`src/rtl/frame_mem_arbiter.sv`:
```
// Single-port frame memory arbiter: reads win every cycle, writes are posted through a FIFO.
// Optional statistics counters are built when FMEM_ARB_STATS_EN is defined.
module frame_mem_arbiter #(
    parameter int DATA_WIDTH  = 24,
    parameter int MEM_WIDTH   = DATA_WIDTH * 4,
    parameter int ADDR_DEPTH  = 512 * 512 / 4,
    parameter int ADDR_WIDTH  = $clog2(ADDR_DEPTH),
    parameter int MEM_LAT     = 3,
    parameter int WFIFO_DEPTH = 4
) (
    input  logic                              i_clk,
    input  logic                              rst,
    input  logic                              i_rreq,
    input  logic [ADDR_WIDTH-1:0]             i_raddr,
    output logic                              o_rvalid,
    output logic [MEM_WIDTH-1:0]              o_rdata,
    input  logic                              i_wreq,
    input  logic [ADDR_WIDTH-1:0]             i_waddr,
    input  logic [MEM_WIDTH-1:0]              i_wdata,
    output logic                              o_wready,
    output logic                              o_wr_ovf,
    input  logic                              i_ovf_clr,
    output logic                              o_mem_cs,
    output logic                              o_mem_we,
    output logic [ADDR_WIDTH-1:0]             o_mem_addr,
    output logic [MEM_WIDTH-1:0]              o_mem_wdata,
    input  logic [MEM_WIDTH-1:0]              i_mem_rdata,
    output logic [15:0]                       o_turn_cnt,
    output logic [$clog2(WFIFO_DEPTH):0]      o_max_fill
);

    localparam int PTR_W = $clog2(WFIFO_DEPTH);
    localparam int CNT_W = PTR_W + 1;

    typedef enum logic [1:0] {
        S_IDLE  = 2'd0,
        S_READ  = 2'd1,
        S_TURN  = 2'd2,
        S_WRITE = 2'd3
    } state_t;

    state_t                 state_r;
    state_t                 state_nxt_s;
    logic [CNT_W-1:0]       count_r;
    logic [CNT_W-1:0]       count_nxt_s;
    logic [PTR_W-1:0]       wr_ptr_r;
    logic [PTR_W-1:0]       rd_ptr_r;
    logic [ADDR_WIDTH-1:0]  fifo_addr_r [WFIFO_DEPTH];
    logic [MEM_WIDTH-1:0]   fifo_data_r [WFIFO_DEPTH];
    logic                   fifo_empty_s;
    logic                   wready_s;
    logic                   push_s;
    logic                   pop_s;
    logic                   mem_cs_r;
    logic                   mem_we_r;
    logic [ADDR_WIDTH-1:0]  mem_addr_r;
    logic [MEM_WIDTH-1:0]   mem_wdata_r;
    logic                   wr_ovf_r;
    logic [MEM_LAT-1:0]     vld_sr_r;

    assign fifo_empty_s = (count_r == {CNT_W{1'b0}});
    assign wready_s     = (count_r < CNT_W'(WFIFO_DEPTH));
    assign push_s       = i_wreq && wready_s;
    // Every cycle spent in S_WRITE consumes one FIFO entry, taken on the edge that enters it.
    assign pop_s        = (state_nxt_s == S_WRITE);

    // Next-state decode; a read request overrides everything else.
    always_comb begin
        state_nxt_s = state_r;
        if (i_rreq) begin
            state_nxt_s = S_READ;
        end else begin
            case (state_r)
                S_IDLE:  state_nxt_s = fifo_empty_s ? S_IDLE : S_WRITE;
                S_READ:  state_nxt_s = fifo_empty_s ? S_IDLE : S_TURN;
                S_TURN:  state_nxt_s = S_WRITE;
                S_WRITE: state_nxt_s = fifo_empty_s ? S_IDLE : S_WRITE;
                default: state_nxt_s = S_IDLE;
            endcase
        end
    end

    // FIFO occupancy after this cycle's push and pop.
    always_comb begin
        count_nxt_s = count_r;
        case ({push_s, pop_s})
            2'b10:   count_nxt_s = count_r + CNT_W'(1);
            2'b01:   count_nxt_s = count_r - CNT_W'(1);
            default: count_nxt_s = count_r;
        endcase
    end

    // State register and memory command outputs.
    always_ff @(posedge i_clk or posedge rst) begin
        if (rst) begin
            state_r     <= S_IDLE;
            mem_cs_r    <= 1'b0;
            mem_we_r    <= 1'b0;
            mem_addr_r  <= {ADDR_WIDTH{1'b0}};
            mem_wdata_r <= {MEM_WIDTH{1'b0}};
        end else begin
            state_r  <= state_nxt_s;
            mem_cs_r <= (state_nxt_s == S_READ) || (state_nxt_s == S_WRITE);
            mem_we_r <= (state_nxt_s == S_WRITE);
            if (state_nxt_s == S_READ) begin
                mem_addr_r <= i_raddr;
            end else if (pop_s) begin
                mem_addr_r  <= fifo_addr_r[rd_ptr_r];
                mem_wdata_r <= fifo_data_r[rd_ptr_r];
            end
        end
    end

    // FIFO pointers and count; storage contents are irrelevant once the count is cleared.
    always_ff @(posedge i_clk or posedge rst) begin
        if (rst) begin
            count_r  <= {CNT_W{1'b0}};
            wr_ptr_r <= {PTR_W{1'b0}};
            rd_ptr_r <= {PTR_W{1'b0}};
        end else begin
            count_r <= count_nxt_s;
            if (push_s) begin
                wr_ptr_r <= wr_ptr_r + PTR_W'(1);
            end
            if (pop_s) begin
                rd_ptr_r <= rd_ptr_r + PTR_W'(1);
            end
        end
    end

    // FIFO storage.
    always_ff @(posedge i_clk) begin
        if (push_s) begin
            fifo_addr_r[wr_ptr_r] <= i_waddr;
            fifo_data_r[wr_ptr_r] <= i_wdata;
        end
    end

    // Sticky overflow flag; a new drop wins over a clear in the same cycle.
    always_ff @(posedge i_clk or posedge rst) begin
        if (rst) begin
            wr_ovf_r <= 1'b0;
        end else if (i_wreq && !wready_s) begin
            wr_ovf_r <= 1'b1;
        end else if (i_ovf_clr) begin
            wr_ovf_r <= 1'b0;
        end
    end

    // Read-valid pipeline tracking each read command through the memory latency.
    always_ff @(posedge i_clk or posedge rst) begin
        if (rst) begin
            vld_sr_r <= {MEM_LAT{1'b0}};
        end else begin
            vld_sr_r <= (vld_sr_r << 1) | MEM_LAT'(state_r == S_READ);
        end
    end

    assign o_mem_cs    = mem_cs_r;
    assign o_mem_we    = mem_we_r;
    assign o_mem_addr  = mem_addr_r;
    assign o_mem_wdata = mem_wdata_r;
    assign o_wready    = wready_s;
    assign o_wr_ovf    = wr_ovf_r;
    assign o_rvalid    = vld_sr_r[MEM_LAT-1];
    assign o_rdata     = o_rvalid ? i_mem_rdata : {MEM_WIDTH{1'b0}};

`ifdef FMEM_ARB_STATS_EN
    logic [15:0]      turn_cnt_r;
    logic [CNT_W-1:0] max_fill_r;

    // Turnaround counter (saturating) and FIFO high-water mark.
    always_ff @(posedge i_clk or posedge rst) begin
        if (rst) begin
            turn_cnt_r <= 16'h0000;
            max_fill_r <= {CNT_W{1'b0}};
        end else begin
            if ((state_r == S_TURN) && (turn_cnt_r != 16'hFFFF)) begin
                turn_cnt_r <= turn_cnt_r + 16'h0001;
            end
            if (count_nxt_s > max_fill_r) begin
                max_fill_r <= count_nxt_s;
            end
        end
    end

    assign o_turn_cnt = turn_cnt_r;
    assign o_max_fill = max_fill_r;
`else
    assign o_turn_cnt = 16'h0000;
    assign o_max_fill = {CNT_W{1'b0}};
`endif

endmodule

```
`config.mk`:
```
export PLATFORM = asap7
export DESIGN_NAME = frame_mem_arbiter
export DESIGN_NICKNAME = d
export VERILOG_FILES = /design/src/rtl/frame_mem_arbiter.sv
export SDC_FILE = /design/constraint.sdc
export NUM_CORES = 1
export LEC_CHECK = 0
export ABC_AREA = 1
export BUFFER_PORTS_ARGS = -buffer_cell BUFx2_ASAP7_75t_R
export CORE_MARGIN = 1
export CORE_UTILIZATION = 50
export CORNER = WC
export DETAILED_ROUTE_END_ITERATION = 10
export GPL_TIMING_DRIVEN = 0
export MAX_ROUTING_LAYER = M5
export PLACE_DENSITY_LB_ADDON = 0.2
export SLEW_MARGIN = 15
export SYNTH_ARGS = -nofsm -noshare
export SYNTH_HDL_FRONTEND = slang
export SYNTH_SLANG_ARGS = --single-unit
```
`constraint.sdc`:
```
# times in ps, capacitances in fF
create_clock -name i_clk -period 1050 [get_ports i_clk]
set_input_delay 210 -clock i_clk [delete_from_list [all_inputs] [get_ports i_clk]]
set_output_delay 210 -clock i_clk [all_outputs]
set_load 2 [all_outputs]
```
==> results by group, run 1 <==
Setup path
  • CP Class: reg2out
  • CP max FO: 10
  • Startpoint types: flip-flop
  • CP arrival: 497 ps
  • Required @ worst endpoint: 840 ps
  • Crit end category: primary output

Timing
  • Slew @ Worst Pin: 113 ps
  • Hold Worst Slack: 57.3 ps
  • Relative slew slack: 64.7%
  • Fmax: 1420 MHz
  • Final Setup Violations: 0
  • Setup ws final: 343 ps
  • Final Skew: 16.3 ps
  • Final slew viol count: 0
  • RSZ-0062 raised after global routing: false
  • Final cycle utilization of the critical path: 67.3%
  • Post-layout min period: 707 ps
  • Final Hold Fails: 0

Clock network
  • Worst-Skew Late Latency: 152 ps
  • CTS tree: done
  • Clk buf depth: 3
  • CTS H-tree depth: 1
  • Clock-pin slew on the worst setup and hold paths: 26 ps
  • Post-CTS Setup Repair Bufs: 0
  • Number of hold buffers added after CTS: 0
  • Root Driver: BUFx8
  • CTS resizes: 0
  • CTS sink cnt: 574
  • TritonCTS buffer count: 31

Power and ir drop
  • P_leak: 4.81 µW
  • Max IR drop VDD: 2.55 mV
  • P per Cell Area: 6500 nW/µm²
  • Power Total: 2850 µW

Finish
  • Antenna cell count: 0
  • Layout cell share with drive strength beyond 1: 30.2%
  • Fin cells: 3808
  • Layout area overhead: 16.2%
  • Final Cell Area: 438 µm²
  • Nets@finish: 3759
  • Filler cell count in the final layout: 3962

Drt
  • Drt total wl: 10700 µm
  • Drt first-iter violations: 554
  • DRT antenna net count: 0
  • DRC viols: 0
  • Drt wl/cell: 2.82 µm
  • DR vias/cell: 7.25
  • DR vias: 27600
  • First drt pass iteration count: 4

Place
  • Post-DP HPWL: 8230 µm
  • Placed Cells: 3750
  • IO buf count: 440
  • Routability congestion estimate: 0.984
  • DP Worst Slack: 429 ps
  • Placed instance area: 424 µm²

Synth
  • Post-synth top area share: 34.7%
  • Main flop type after synthesis: DFFHQNx1
  • Mean Syn Cell Area: 0.129 µm²
  • Post-synth ARST share: 22.0%
  • Post-Synthesis Cells: 2910
  • Ys Warns: 1
  • Count of state elements after synthesis: 574
  • Post-synthesis sequential area ratio: 47.3%
  • Post-synth cell types: 28
  • Mapped cell area: 377 µm²
  • Synth area leaders: DFFHQNx1 (35%), AO21x1 (17%), NOR2x1 (16%)
  • Yosys top cell by area: DFFHQNx1

Floorplanning
  • Site Rows: 101
  • Die Ht: 29.5 µm
  • Die X: 29.5 µm
  • Initial Utilization: 50.5%
  • Core area: 747 µm²
  • IO Pins: 461
  • Die area: 867 µm²

GRT
  • Largest net degree at the start of global routing: 33
  • Total global routing track utilization: 18.9%
  • Vias in the first global route: 25200
  • Total grt overflow: 0
  • First-pass GRT wire length: 15500 µm

Flow run
  • Max-cap viol count: 0

Status
  • Status: finished, final reports clean

Min path
  • Worst Hold Class: reg2reg
-- metal layers --
layer	vias up	routed length, µm	track usage (%)
M7	-	0	-
M6	0	0	-
M5	0	596	4.79
M4	325	1200	4.13
M3	1887	5180	30.4
M2	15000	3770	31.4
M1	10400	-	-
-- logic make-up after synthesis --
family / share of synthesized area, %
DFF: 47.3
other: 0.0232
and+or+nand+nor: 21.2
AOI/OAI and AO/OA: 23.9
xor gates and xnor gates: 0.255
buffers and inverters: 7.23
-- layout make-up --
cell class,count,area (µm²),share of cell area [%]
plain buffers,232,17.9,4.09
well taps,253,7.38,1.68
clock inverters,8,0.933,0.213
multi-input cells,1890,171,39.1
clock buffers,50,13.1,3.00
repair buffers,444,33.4,7.62
flip-flops and latches,574,178,40.7
tie cells,145,6.34,1.45
inverters,212,9.37,2.14
-- registers in the layout, indices dropped and copies added, names as in the netlist --
signal and flops:
o_mem_addr 16, vld_sr_r 3, state_r 1, o_mem_cs 1, o_wr_ovf 1, fifo_data_r 384
wr_ptr_r 2, count_r 3, o_mem_wdata 96, rd_ptr_r 2, fifo_addr_r 64, o_mem_we 1
-- stage by stage --
stage / setup TNS, ps / util [%]
2_1_floorplan: 0 / -
3_3_place_gp: -759 / 56.6
3_5_place_dp: 0 / 56.8
4_1_cts: 0 / 58.7
5_1_grt: 0 / 58.7
6_report: 0 / 58.7
-- power breakdown --
part / switching [µW] / internal (µW) / leakage, µW
clock network: 177 / 210 / 0.293
registers: 192 / 973 / 1.70
logic: 613 / 677 / 2.81
total: 982 / 1860 / 4.81
-- worst max-delay path, cell delays in order (launching register included) --
cell and delay [ps]:
DFFASRHQNx1 89, INVx1 52, BUFx2 71, BUFx2 59
AND2x2 38, BUFx2 31
-- worst paths after layout --
| path | slack, ps | from | cells after the start | to |
|---|---|---|---|---|
| max | 343 | vld_sr_r[2] | 5 | o_rdata[74] |
| max reg2reg | 533 | count_r[2] | 6 | fifo_addr_r[2][1] |
| min | 57 | vld_sr_r[1] | 1 | vld_sr_r[2] |
| max in group asynchronous | 814 | rst | 4 | o_mem_addr[3] |
| min reg2reg | 57 | vld_sr_r[1] | 1 | vld_sr_r[2] |
| min in group asynchronous | 72 | rst | 2 | o_mem_wdata[9] |
-- synth_stat cells, drive strengths merged, types with 3 or more instances --
| master | n |
|---|---|
| AO21 | 722 |
| NOR2 | 673 |
| DFFHQN | 448 |
| BUF | 232 |
| INV | 212 |
| OA21 | 209 |
| DFFASRHQN | 126 |
| AND2 | 115 |
| NAND2 | 115 |
| AOI21 | 20 |
| AOI22 | 16 |
| XOR2 | 6 |
| OAI21 | 4 |
| AND3 | 3 |
-- layout by cell type, fill, tap and decap left out, drive strengths merged, types with 2 or more instances in the layout --
master     netlist  routed
NAND3            2       2
TIEHI            1     126
NOR2           673     673
OR3              2       2
XOR2             6       6
AOI21           20      20
DFFASRHQN      126     126
BUF            232     726
AND2           115     115
AOI22           16      16
OA21           209     209
AND3             3       3
TIELO            1      19
NAND2          115     115
DFFHQN         448     448
INV            212     219
OAI21            4       4
AO21           722     722
Power figures use the tool's default switching activity.
==> inputs of run 2 (changes only) <==
==> constraint.sdc (replaced) <==
# times in ps, capacitances in fF
create_clock -name i_clk -period 650 [get_ports i_clk]
set_input_delay 130 -clock i_clk [delete_from_list [all_inputs] [get_ports i_clk]]
set_output_delay 130 -clock i_clk [all_outputs]
set_load 2 [all_outputs]
==> run 2 against run 1 <==
Effect of this change: routed wire length down 3.1%; final area down 0.31%; sequential cell count unchanged; sequential share of layout area up 0.13 points; critical path depth unchanged; global-route usage down 0.54 points; via count down 0.65%; critical endpoint is now o_rdata[87]; largest cell class unchanged; highest routed layer unchanged.
==> results by group, run 2 (synthesis gave the netlist of run 1 again) <==
Status
  • Status: finished, final reports clean

GRT
  • Largest net degree at the start of global routing: 42 (+27%)
  • First-pass GRT wire length: 15200 µm (-1.8%)
  • Vias in the first global route: 25400 (+0.77%)
  • Total grt overflow: 0 (unchanged)
  • Total global routing track utilization: 18.3% (-0.54 points)

Timing
  • Final slew viol count: 0 (unchanged)
  • Final Hold Fails: 0 (unchanged)
  • RSZ-0062 raised after global routing: false
  • Final cycle utilization of the critical path: 93.9%
  • Final Skew: 17.7 ps (+1.36 ps)
  • Setup ws final: 39.3 ps (-304 ps)
  • Fmax: 1640 MHz
  • Final Setup Violations: 0 (unchanged)
  • Post-route setup TNS: 0 ps (unchanged)
  • Relative slew slack: 62.8% (-1.9 points)
  • Hold Worst Slack: 12.3 ps (-45.0 ps)
  • Post-layout min period: 611 ps
  • Slew @ Worst Pin: 119 ps (+6.04 ps)

Floorplanning
  • Die X: 29.5 µm (unchanged)
  • Die Ht: 29.5 µm (unchanged)
  • Die area: 867 µm² (unchanged)
  • Initial Utilization: 50.5% (unchanged)
  • Site Rows: 101 (unchanged)
  • Core area: 747 µm² (unchanged)
  • IO Pins: 461 (unchanged)

Clock network
  • Clk buf depth: 3 (unchanged)
  • CTS sink cnt: 574 (unchanged)
  • Clock-pin slew on the worst setup and hold paths: 27 ps (about the same)
  • Post-CTS Setup Repair Bufs: 0 (unchanged)
  • Root Driver: BUFx8
  • TritonCTS buffer count: 31 (unchanged)
  • CTS tree: done
  • CTS H-tree depth: 1 (unchanged)
  • Worst-Skew Late Latency: 154 ps (+2 ps)

Finish
  • Number of flip-flops under the largest register name: 384 (unchanged)
  • Nets@finish: 3759 (unchanged)
  • Fin cells: 3808 (unchanged)
  • Filler cell count in the final layout: 4021 (+1.5%)
  • Layout area overhead: 15.9%
  • Commonest non-fill, non-tap cell in the layout: AO21x1
  • Antenna cell count: 0 (unchanged)
  • Reg with most FFs: fifo_data_r
  • Layout cell share with drive strength beyond 1: 30.2% (unchanged)
  • Commonest non-fill, non-tap cells in the layout: AO21x1 (722), NOR2x1 (671), BUFx2 (631)

Place
  • Routability congestion estimate: 1.04 (+5.4%)
  • DP Worst Slack: 112 ps (-317 ps)
  • Placed Cells: 3749 (-0.027%)
  • IO buf count: 440 (unchanged)
  • Post-DP HPWL: 7910 µm (-3.8%)

Drt
  • Drt first-iter violations: 513 (-7.4%)
  • M3 routed WL: 5160 µm (-0.29%)
  • DR vias/cell: 7.20 (-0.65%)
  • DRC viols: 0 (unchanged)
  • DR top layer: M5
  • DR vias: 27400 (-0.65%)
  • Drt total wl: 10400 µm (-3.1%)
  • First drt pass iteration count: 4 (unchanged)
  • DRT antenna net count: 0 (unchanged)
  • DR WL M4: 1140 µm (-5.3%)
  • M2 wire length: 3680 µm (-2.4%)
  • Drt wl/cell: 2.74 µm (-3.1%)

Min path
  • Hold wc startpoint: i_ovf_clr
  • Worst Hold Class: in2reg
  • Hold depth: 3 (+2)
  • Worst Hold End: o_wr_ovf

Setup path
  • Crit-path max cell delay: 98 ps (+9 ps)
  • Critical path buffers and inverters: 4 (unchanged)
  • Required @ worst endpoint: 520 ps (-320 ps)
  • Startpoint types: flip-flop
  • R2r worst-path depth: 6 (unchanged)
  • CP top delay family: buffers and inverters
  • CP max FO: 10 (unchanged)
  • Worst flop-to-flop path endpoint: fifo_addr_r[2][12]
  • Most used cell, CP: BUFx2
  • Slowest CP cell: DFFASRHQNx1
  • Worst path cell trace: INVx2 > BUFx3 > BUFx2 > AND2x2 > BUFx2
  • Worst reg-to-reg setup slack: 137 ps (-396 ps)
  • Crit end category: primary output
  • R2r startpoint: count_r[2]
  • CP arrival: 481 ps (-16 ps)
  • CP Class: reg2out

Power and ir drop
  • Power Total: 4550 µW (+60%)
  • P per Cell Area: 10400 nW/µm² (+60%)
  • P_leak: 4.78 µW (-0.57%)
  • Max IR drop VDD: 4.14 mV (+63%)

Flow run
  • Max-cap viol count: 0 (unchanged)
[run 2: cell count changes in the layout (fill, tap and decap cells not counted), sizes merged]
cell	delta
INV	+6
BUF	-5
CKINVDC	-1
[run 2: final cells by class]
cell class                      count  area, µm²  area share, %
Inverter                          212       9.42           2.16
Clock buffer                       45       11.7           2.68
Tap cell                          253       7.38           1.69
Clock inverter                     13      0.991          0.227
Tie cell                          145       6.34           1.45
Timing Repair Buffer              444       33.3           7.64
Buffer                            232       17.9           4.11
Multi-Input combinational cell   1890        171           39.2
Sequential cell                   574        178           40.9
[run 2: power breakdown]
group	leakage (µW)	switching [µW]	internal, µW
Combinational	2.82	987	1090
Sequential	1.70	309	1570
Clock	0.265	281	303
[run 2: per-layer routing]
metal  GRT usage (%)  vias to the layer above
M3              30.3                     1785
M1                 -                    10400
M2              30.9                    15000
M5              3.52                        0
M6                 -                        0
M4              3.65                      288
M7                 -                        -
[run 2: through the flow]
| step | utilization [%] | instance area [µm²] |
|---|---|---|
| after floorplan | - | 383 |
| after global placement | 56.6 | 423 |
| after detailed placement | 56.8 | 424 |
| after CTS | 58.5 | 437 |
| after global routing | 58.5 | 437 |
| final | 58.5 | 437 |
[run 2: how the worst max path moves through the flow]
stage	start	to	slack, ps	cells past startpoint
4_1_cts	vld_sr_r[2]	o_rdata[89]	9	5
2_1_floorplan	i_rreq	rd_ptr_r[0]	204	9
5_1_grt	vld_sr_r[2]	o_rdata[89]	14	5
3_5_place_dp	i_wreq	fifo_addr_r[2][8]	112	7
6_report	vld_sr_r[2]	o_rdata[87]	39	5
3_3_place_gp	rst	o_mem_addr[3]	60	2
[run 2: tightest hold or removal path: cells and delay by family]
| kind | cells | cell delay, ps |
|---|---|---|
| AOI/OAI and AO/OA | 1 | 29 |
| buffers and inverters | 2 | 28 |
[run 2: what timing repair did]
item | CTS | global route
gates cloned | 0 | 0
hold buffers | 1 | 0
endpoints found under the hold margin | 12 | 0
endpoints found under the setup margin | 9 | 9
gates resized for setup | 1 | 1
==> inputs of run 3 (changes only) <==
--- a/config.mk
+++ b/config.mk
@@ -10,10 +10,12 @@
 export CORE_MARGIN = 1
 export CORE_UTILIZATION = 50
 export CORNER = WC
+export CTS_BUF_LIST = BUFx4_ASAP7_75t_R BUFx8_ASAP7_75t_R
 export DETAILED_ROUTE_END_ITERATION = 10
 export GPL_TIMING_DRIVEN = 0
 export MAX_ROUTING_LAYER = M5
 export PLACE_DENSITY_LB_ADDON = 0.2
+export SKIP_CTS_REPAIR_TIMING = 1
 export SLEW_MARGIN = 15
 export SYNTH_ARGS = -nofsm -noshare
 export SYNTH_HDL_FRONTEND = slang
==> run 3 against run 2 <==
Effect of this change: worst setup slack better by 0.96 ps; critical path type unchanged; final area is 1.2% higher; clock power is 16% higher; hold slack better by 1.7 ps; fmax is 0.16% higher; register-to-register slack better by 6 ps; clock skew is 7.8 ps lower; sequential cell count stayed put; clock-buffer cell count is 61 higher; core utilization is 0.69 points higher; routed wire length is 1.1% higher; global-route usage is 0.31 points higher.
==> results by group, run 3 (synthesis gave the netlist of run 1 again) <==
Timing
  • Post-route setup TNS: 0 ps (unchanged)
  • Final Skew: 9.88 ps (-7.82 ps)
  • Post-layout min period: 610 ps (-0.957 ps)
  • Fmax: 1640 MHz (+0.16%)
  • RSZ-0062 raised after global routing: false
  • Final Hold Fails: 0 (unchanged)
  • Relative slew slack: 62.9% (+0.13 points)
  • Final cycle utilization of the critical path: 93.8% (-0.15 points)
  • Final Setup Violations: 0 (unchanged)
  • Setup ws final: 40.3 ps (+0.957 ps)
  • Slew @ Worst Pin: 119 ps (-0.408 ps)
  • Final slew viol count: 0 (unchanged)

Drt
  • DR vias: 27700 (+1.1%)
  • DRC viols: 0 (unchanged)
  • Drt first-iter violations: 485 (-5.5%)
  • Drt total wl: 10500 µm (+1.1%)
  • First drt pass iteration count: 4 (unchanged)
  • M3 routed WL: 5180 µm (+0.43%)
  • DR vias/cell: 7.16 (-0.61%)
  • DRT antenna net count: 0 (unchanged)
  • DR WL M4: 1190 µm (+4.2%)
  • M2 wire length: 3690 µm (+0.35%)
  • Drt wl/cell: 2.72 µm (-0.60%)

Place
  • DP Worst Slack: 112 ps (unchanged)
  • Post-DP HPWL: 7910 µm (unchanged)
  • Routability congestion estimate: 1.04 (unchanged)
  • IO buf count: 440 (unchanged)

Clock network
  • Worst-Skew Late Latency: 131 ps (-23 ps)
  • CTS sink cnt: 574 (unchanged)
  • Clk buf depth: 3 (unchanged)
  • Root Driver: BUFx8
  • TritonCTS buffer count: 70 (+130%)
  • CTS tree: done
  • Clock-pin slew on the worst setup and hold paths: 23 ps (-4 ps)
  • CTS H-tree depth: 3 (+2)

Setup path
  • Worst path cell trace: INVx1 > BUFx3 > BUFx2 > AND2x2 > BUFx2
  • Worst flop-to-flop path endpoint: fifo_data_r[2][65]
  • CP arrival: 480 ps (about the same)
  • Crit-path max cell delay: 90 ps (-8 ps)
  • R2r startpoint: count_r[2]
  • Required @ worst endpoint: 520 ps (about the same)
  • CP Class: reg2out
  • Critical path buffers and inverters: 4 (unchanged)
  • Levels on crit path: 5 (unchanged)
  • CP top delay family: buffers and inverters
  • Startpoint types: flip-flop
  • Crit end category: primary output
  • Worst reg-to-reg setup slack: 143 ps (+6 ps)
  • R2r worst-path depth: 6 (unchanged)
  • CP max FO: 10 (unchanged)
  • Most used cell, CP: BUFx2
  • Slowest CP cell: DFFASRHQNx1

Floorplanning
  • Initial Utilization: 50.5% (unchanged)
  • IO Pins: 461 (unchanged)
  • Die X: 29.5 µm (unchanged)
  • Site Rows: 101 (unchanged)
  • Die Ht: 29.5 µm (unchanged)
  • Die area: 867 µm² (unchanged)
  • Core area: 747 µm² (unchanged)

Finish
  • Nets@finish: 3797 (+1.0%)
  • Antenna cell count: 0 (unchanged)
  • Commonest non-fill, non-tap cells in the layout: AO21x1 (722), NOR2x1 (671), BUFx2 (626)
  • Commonest non-fill, non-tap cell in the layout: AO21x1
  • Layout cell share with drive strength beyond 1: 31.5% (+1.3 points)
  • Layout area overhead: 17.2%
  • Reg with most FFs: fifo_data_r
  • Number of flip-flops under the largest register name: 384 (unchanged)

GRT
  • Vias in the first global route: 25800 (+1.5%)
  • Total grt overflow: 0 (unchanged)
  • First-pass GRT wire length: 15400 µm (+1.1%)
  • Largest net degree at the start of global routing: 42 (unchanged)
  • Total global routing track utilization: 18.6% (+0.31 points)

Flow run
  • Max-cap viol count: 0 (unchanged)

Power and ir drop
  • Max IR drop VDD: 3.85 mV (-7.0%)
  • P_leak: 4.84 µW (+1.2%)
  • P per Cell Area: 10500 nW/µm² (+0.98%)

Min path
  • Worst Hold Class: in2async

Status
  • Status: finished, final reports clean
run 3: final cells by class:
cell class	count	area [µm²]
timing repair buffer	443	33.3
inverter	212	9.40
multi-input combinational	1890	171
sequential	574	178
fill	4039	305
tie	145	6.34
clock inverter	18	1.33
buffer	232	17.9
clock buffer	106	16.6
tap	253	7.38
run 3: worst max path at each step:
stage	from	to	slack, ps
after floorplan	i_rreq	rd_ptr_r[0]	204
after global placement	rst	o_mem_addr[3]	60
after detailed placement	i_wreq	fifo_addr_r[2][8]	112
after CTS	vld_sr_r[2]	o_rdata[89]	14
after global routing	vld_sr_r[2]	o_rdata[89]	13
final	vld_sr_r[2]	o_rdata[89]	40
run 3: per-stage QoR:
step / util, % / hold WS, ps / std cells / total power (µW) / cell area [µm²]
after detailed placement: 56.8 / 67.6 / 3749 / 3980 / 424
final: 59.2 / 14.0 / 3873 / 4650 / 442
after floorplan: - / 67.2 / 3053 / 3560 / 383
after CTS: 59.2 / 6.64 / 3873 / 4650 / 442
after global placement: 56.6 / 69.1 / 3746 / 3940 / 423
after global routing: 59.2 / 3.38 / 3873 / 4800 / 442
run 3: power by group:
part           leakage [µW]  switching (µW)  internal (µW)
sequential             1.70             309           1570
combinational          2.81             988           1090
clock                 0.325             294            386
run 3: per-layer routing:
metal	share of wire, %	vias up	global-route usage [%]
M6	0	0	-
M2	35	15100	30.8
M3	49	1815	30.4
M1	-	10500	-
M5	4.4	0	4.21
M4	11	344	4.40
M7	0	-	-
run 3: worst reg2reg max path: cells and delay by family (launching register included):
kind            cells  stage delay [ps]
compound gates      1               42
buf+inv             3              217
simple gates        2              104
flops               1              121
